[src/rtl/gather_rd_sched.sv]
// Round-robin read-command scheduler sharing the gen_m0 AXI read master between
// index fetch (req 0) and gather data fetch (req 1). Optional 4 KB guard: SCHED_4K_GUARD_EN.
module gather_rd_sched #(
  parameter int AXI_DW   = 512,
  parameter int AXI_AW   = 64,
  parameter int AXI_MIDW = 1,
  parameter int MAX_OUT  = 8
) (
  input  logic                  axi_clk,
  input  logic                  axi_rst,
  input  logic [1:0]            req_valid,
  output logic [1:0]            req_ready,
  input  logic [2*AXI_AW-1:0]   req_addr,
  input  logic [15:0]           req_len,
  output logic [1:0]            rsp_valid,
  output logic [AXI_DW-1:0]     rsp_data,
  output logic                  rsp_last,
  output logic [1:0]            err_sticky,
  input  logic                  err_clr,
  output logic                  sched_idle,
  output logic                  gen_m0_mread,
  output logic [AXI_AW-1:0]     gen_m0_maddr,
  output logic [7:0]            gen_m0_mlen,
  output logic [AXI_MIDW-1:0]   gen_m0_mid,
  input  logic                  gen_m0_saccept,
  input  logic                  gen_m0_svalid,
  input  logic [AXI_DW-1:0]     gen_m0_sdata,
  input  logic [AXI_MIDW-1:0]   gen_m0_sid,
  input  logic                  gen_m0_slast,
  input  logic [2:0]            gen_m0_sresp
);

  localparam int NREQ = 2;

  typedef enum logic {S_IDLE, S_ISSUE} state_t;

  state_t                 state;
  logic [NREQ-1:0][3:0]   out_cnt;
  logic                   last_gnt;
  logic [NREQ-1:0]        elig;
  logic                   gnt_vld;
  logic                   gnt;
  logic [AXI_AW-1:0]      sel_addr;
  logic [7:0]             sel_len;
  logic                   page_cross;
  logic                   acc;
  logic [NREQ-1:0]        rsp_hit;
  logic [NREQ-1:0]        cnt_inc;
  logic [NREQ-1:0]        cnt_dec;
  logic [NREQ-1:0]        err_set;

  always_comb begin
    for (int i = 0; i < NREQ; i++)
      elig[i] = req_valid[i] && (out_cnt[i] < 4'(MAX_OUT));
    // On a tie the requester that did not win last time goes first.
    gnt      = (&elig) ? ~last_gnt : ~elig[0];
    gnt_vld  = (state == S_IDLE) && (|elig);
    sel_addr = gnt ? req_addr[2*AXI_AW-1:AXI_AW] : req_addr[AXI_AW-1:0];
    sel_len  = gnt ? req_len[15:8] : req_len[7:0];
`ifdef SCHED_4K_GUARD_EN
    page_cross = ({3'b000, sel_addr[11:6]} + {1'b0, sel_len}) > 9'd63;
`else
    page_cross = 1'b0;
`endif
    req_ready = gnt_vld ? (NREQ'(1) << gnt) : '0;
    acc       = (state == S_ISSUE) && gen_m0_saccept;
    for (int i = 0; i < NREQ; i++) begin
      rsp_hit[i] = gen_m0_svalid && (gen_m0_sid == AXI_MIDW'(i));
      cnt_inc[i] = acc && (gen_m0_mid == AXI_MIDW'(i));
      cnt_dec[i] = rsp_hit[i] && gen_m0_slast;
      err_set[i] = (rsp_hit[i] && (gen_m0_sresp != 3'd0)) ||
                   (gnt_vld && page_cross && (gnt == 1'(i)));
    end
  end

  assign rsp_valid  = rsp_hit;
  assign rsp_data   = gen_m0_sdata;
  assign rsp_last   = gen_m0_slast;
  assign sched_idle = (state == S_IDLE) && (out_cnt[0] == 4'd0) && (out_cnt[1] == 4'd0);

  always_ff @(posedge axi_clk) begin
    if (axi_rst) begin
      state        <= S_IDLE;
      gen_m0_mread <= 1'b0;
      gen_m0_maddr <= '0;
      gen_m0_mlen  <= '0;
      gen_m0_mid   <= '0;
      last_gnt     <= 1'b1;
    end else begin
      case (state)
        S_IDLE: if (gnt_vld) begin
          if (page_cross) begin
            last_gnt <= gnt;
          end else begin
            gen_m0_maddr <= sel_addr;
            gen_m0_mlen  <= sel_len;
            gen_m0_mid   <= AXI_MIDW'(gnt);
            gen_m0_mread <= 1'b1;
            state        <= S_ISSUE;
          end
        end
        S_ISSUE: if (gen_m0_saccept) begin
          gen_m0_mread <= 1'b0;
          last_gnt     <= gen_m0_mid[0];
          state        <= S_IDLE;
        end
        default: state <= S_IDLE;
      endcase
    end
  end

  // Late last-beats after a reset find the counter at zero and are ignored.
  always_ff @(posedge axi_clk) begin
    if (axi_rst) begin
      out_cnt    <= '0;
      err_sticky <= '0;
    end else begin
      for (int i = 0; i < NREQ; i++) begin
        if (cnt_inc[i] && !cnt_dec[i])
          out_cnt[i] <= out_cnt[i] + 4'd1;
        else if (!cnt_inc[i] && cnt_dec[i] && (out_cnt[i] != 4'd0))
          out_cnt[i] <= out_cnt[i] - 4'd1;
        err_sticky[i] <= err_set[i] | (err_sticky[i] & ~err_clr);
      end
    end
  end

endmodule

[config.mk]
export PLATFORM = ihp-sg13g2
export DESIGN_NAME = gather_rd_sched
export DESIGN_NICKNAME = d
export VERILOG_FILES = /design/src/rtl/gather_rd_sched.sv
export SDC_FILE = /design/constraint.sdc
export NUM_CORES = 1
export LEC_CHECK = 0
export ABC_AREA = 1
export BUFFER_PORTS_ARGS = -buffer_cell sg13g2_buf_1
export CORE_AREA = 24 24 412 415
export DETAILED_ROUTE_END_ITERATION = 8
export DIE_AREA = 0 0 436 439
export PLACE_DENSITY = 0.3
export SLEW_MARGIN = 20
export SYNTH_ARGS = -nofsm -noshare
export SYNTH_HDL_FRONTEND = slang
export SYNTH_SLANG_ARGS = --single-unit
[constraint.sdc]
create_clock -name axi_clk -period 2.8 [get_ports axi_clk]
set_input_delay 0.14 -clock axi_clk [delete_from_list [all_inputs] [get_ports axi_clk]]
set_output_delay 0.14 -clock axi_clk [all_outputs]
set_load 0.05 [all_outputs]
Word-level counts from Yosys, hierarchy flattened --
Index checks and enable logic that the tools add are counted.
Storage, ports and cells: register bits 86, input port bits 668, output and inout bits 594, word-level logic and storage cells 80
Cells by class: add/sub/neg operators 4, order comparisons 2, equality and inequality tests 2, shifts and indexed selects 1, multiplexer cells 16, bitwise logic cells 10, reduce and logical (&&, ||, !) cells 36
Operators with widths (number):
- $mux W64 | 1
- $logic_and A1 B1 Y1 | 20
- $mux W4 | 4
- $add A4 B1 Y4 const B | 2
- $logic_not A4 Y1 | 2
- $lt A4 B4 Y1 const B | 2
- $mux W8 | 1
- $reduce_and A2 Y1 | 4
- $reduce_bool A4 Y1 | 2
- $sub A4 B1 Y4 const B | 2
- $mux W1 | 7
- $not A1 Y1 | 6
- $logic_not A1 Y1 | 4
- $ne A2 B2 Y1 const B | 2
- $pmux W1 S2 | 2
- $reduce_bool A2 Y1 | 2
- $reduce_bool A3 Y1 | 1
- $and A1 B1 Y1 | 2
- $mux W2 | 1
- $or A1 B1 Y1 | 2
- $reduce_or A2 Y1 | 1
- $shl A1 B1 Y2 const A | 1

Depth between registers and ports, before layout --
depth in word-level cells 7, mapped depth 11

Worst setup path before layout --
OpenSTA, ideal clock, no wires.
kind reg2reg, from reg out_cnt[3] (netlist bit), to reg gen_m0_mid, setup time 0.125 ns, arrival 1.029 ns, required time 2.675 ns, setup slack 1.646 ns, cell stages (with the launch flop) 11, path buffers 1, clock period less this slack 1.154 ns, path through dfrbpq_1 -> inv_1 -> nand2_1 -> inv_1 -> a21oi_1 -> nor2_2 -> inv_1 -> buf_4 -> nor2_1 -> a21oi_1 -> nor2_1
Between the ends: word-level cells in the longest chain between the ends 5, elaborated cells between the ends (all ways) 8, classes of those cells order compare: 1; mux: 1; bitwise: 1; reduce/logical: 5
Ends and longest elaborated chain:
- start, declared | RTL line 38 | logic [NREQ-1:0][3:0] out_cnt;
- start signal, assigned by index | RTL line 120 | out_cnt[i] <= out_cnt[i] + 4'd1;
- start signal, assigned by index | RTL line 122 | out_cnt[i] <= out_cnt[i] - 4'd1;
- $lt A4 B4 Y1 (*) | RTL line 54 | elig[i] = req_valid[i] && (out_cnt[i] < 4'(MAX_OUT));
- $logic_and A1 B1 Y1 (*) | RTL line 54
- $reduce_or A2 Y1 | RTL line 57 | gnt_vld = (state == S_IDLE) && (|elig);
- $logic_and A1 B1 Y1 | RTL line 57
- $reduce_and A2 Y1 (no line)
- end signal, assigned | RTL line 97 | gen_m0_mid <= AXI_MIDW'(gnt);
- end, declared | RTL line 24 | output logic [AXI_MIDW-1:0] gen_m0_mid,
Every way passes the cells marked *; elsewhere a longest branch is shown, timed or not. A chain may end at the register's enable or synchronous reset.

Worst setup path after layout --
from reg out_cnt[3] (netlist bit), to reg gen_m0_maddr[5]
Between the ends: word-level cells in the longest chain between the ends 5, elaborated cells between the ends (all ways) 9, classes of those cells order compare: 1; mux: 2; bitwise: 1; reduce/logical: 5
Ends and longest elaborated chain:
- $lt A4 B4 Y1 (*) | RTL line 54
- $logic_and A1 B1 Y1 (*) | RTL line 54
- $reduce_and A2 Y1, or another cell as far along | RTL line 56 | gnt = (&elig) ? ~last_gnt : ~elig[0];
- $mux W1 / $logic_and A1 B1 Y1 (equally long branches) | RTL line 56, 57
- $mux W64 / $reduce_and A2 Y1 (equally long branches)
- end signal, assigned | RTL line 95 | gen_m0_maddr <= sel_addr;
- end, declared | RTL line 22 | output logic [AXI_AW-1:0] gen_m0_maddr,
Marked as above.

==> impl_metrics.tcl <==
set metrics [dict create \
    clk_latency_ns 0.24 \
    finalSetupViolations 0 \
    ys_types 24 \
    fin_crit_sh 0.710 \
    track_usage 0.0386 \
    crit_arrival_ns 2.12 \
    drive_gt1_frac 0.0380 \
    tightestPinTransition_ns 0.359 \
    ff_latch_area_mm2 0.00421 \
    synth_top_flop_cell "dfrbpq_1" \
    drt-total-wl_mm 57.9 \
    numCtsBuffers 17 \
    ys_top_cells_by_count "buf_1, nand2b_1, nand2_1" \
    stdcell_count 973 \
    min_period_ns 1.99 \
    hold_viol 0 \
    timing.fmax_ghz 0.503 \
    ys_seq_area_frac 0.342 \
    dr.first_iter.drc_count 222 \
    post_drt_via_cell_ratio 5.79 \
    critPathKind "register to register" \
    synthCells 1101 \
    syn_area_mm2 0.0123 \
    hold_buffers 0 \
    fin_worst_skew_ns 0.0269 \
    multi_input_area_mm2 0.00390 \
    cts-htree-levels 4 \
    cp_data_required_time_ns 2.93 \
    drv_fanout 1 \
    status "finished with violations" \
    syn_avg_cell_area_um2 11.2 \
    antenna-diode-count 0 \
    drc 0 \
    total_power_w 0.00401 \
    max_slew_margin 0.857 \
    cp-end-kind "register" \
    worst_hold_slack_ns 0.120 \
    fill_cells 11528 \
    grt_first_pass_wirelength_mm 72.9 \
    post-cts-setup-buffers 0 \
    ios 1262 \
    tns_ns 0 \
    grt_max_degree 17 \
    crit_path_max_fanout 8 \
    cts_tree "built" \
    rsz0062_at_grt "no" \
    yosysTopAreaCell "dfrbpq_1" \
    hold_path.class "input pin to register" \
    final_max_slew_viol_count 0 \
    p_leak_nw 8590 \
    drt_pass1_iterations 4 \
    die_h_um 439 \
    drtAntennaViolNets 0 \
    grt_pass1_vias 6500 \
    fin_area_mm2 0.0121 \
    cts.sinks 86 \
    cts_buffer_depth 2 \
    io_buffers 237 \
    via_count 5629 \
    ys_ff_latch 86 \
    wire_per_inst_um 59.5 \
    yosysMostFrequentCell "buf_1" \
    yosysWarningCount 1 \
    fp.dieArea_mm2 0.191 \
    maxCapViolCount 0 \
    ir_worst_vdd_mv 3.34 \
    grt-ovfl-total 0 \
    area_growth_pct -1.86 \
    die_x_um 436 \
    synth_top_area_frac 0.342 \
    rows 102 \
    cts_resized 0 \
    placedCellCount 935 \
    cts.clk_slew.worst_paths_ns 0.03 \
    place_congestion 0.540 \
    cts_root_buf "buf_16" \
    nets 1633 \
    startpoint_type "register" \
    start_util 0.0823 \
    placed_cell_area_mm2 0.0111 \
    violations "max-fanout violations" \
    p_per_area_mw_per_mm2 332 \
    core_area_mm2 0.150 \
    yosys-top-cells-area "dfrbpq_1, buf_1, nand2b_1, a21oi_1, nand3_1" \
    hpwl_mm 49.0 \
    taps 0 \
    antenna_found_initial 2 \
]
==> worst paths after layout <==
kind                          from                to  slack (ns)  depth (start not counted)
setup / recovery        out_cnt[3]   gen_m0_maddr[5]        0.81                         11
hold / removal             err_clr     err_sticky[0]        0.12                          4
setup reg to reg        out_cnt[3]   gen_m0_maddr[5]        0.81                         11
hold reg to reg   gen_m0_maddr[62]  gen_m0_maddr[62]        0.30                          2
==> metal layers <==
| layer | global-route usage | wire length, um |
|---|---|---|
| Metal2 | 0.0661 | 22600 |
| Metal3 | 0.0597 | 24800 |
| Metal4 | 0.0248 | 8040 |
| Metal5 | 0.00627 | 2590 |
==> worst max-delay path, stage by stage (launching register included) <==
cell and delay, ns:
dfrbpq_1 0.18, inv_1 0.06, nand2_1 0.06, inv_1 0.06, nand2_1 0.18, inv_2 0.21
buf_1 0.32, buf_1 0.25, nand2b_1 0.09, nand3_1 0.04, dlygate4sd3_1 0.38, a21oi_1 0.05
==> registers in the layout, indices dropped and copies added (netlist names) <==
name          cells
out_cnt           8
state             1
gen_m0_mread      1
err_sticky        2
gen_m0_mid        1
gen_m0_mlen       8
last_gnt          1
gen_m0_maddr     64
==> layout by cell type, fill, tap and decap left out, drive strengths merged <==
| cell type | instances |
|---|---|
| buf | 319 |
| nand2b | 144 |
| nand2 | 100 |
| a21oi | 89 |
| dfrbpq | 86 |
| tiehi | 86 |
| nand3 | 80 |
| inv | 27 |
| dlygate4sd3 | 11 |
| nor2 | 11 |
| o21ai | 6 |
| xnor2 | 5 |
| nor2b | 4 |
| nor3 | 2 |
| nand3b | 1 |
| or3 | 1 |
| nand4 | 1 |
==> metrics by stage <==
step,setup WS [ns],util
after floorplan,1.65,-
after global placement,0.992,0.0741
after detailed placement,1.02,0.0741
after CTS,0.671,0.0796
after global routing,0.509,0.0808
final,0.813,0.0808
==> power breakdown <==
group	switching [W]	total, W	internal (W)
Sequential	0.0000446	0.00186	0.00181
Clock	0.000513	0.00141	0.000889
Combinational	0.000507	0.000738	0.000231
==> layout make-up <==
cell class	count	share of cell area
Sequential cell	86	0.349
Multi-Input combinational cell	444	0.323
Timing Repair Buffer	313	0.199
Clock buffer	17	0.0638
Tie cell	86	0.0517
Inverter	17	0.00871
Clock inverter	10	0.00451
==> logic make-up after synthesis <==
logic type	after synthesis	share of synthesized area
other	1	0.000590
AOI/OAI and AO/OA	95	0.0705
DFF	86	0.342
buffers and inverters	570	0.340
and+or+nand+nor	344	0.241
xor gates and xnor gates	5	0.00590
No activity file was read; power rests on OpenSTA's default activity.
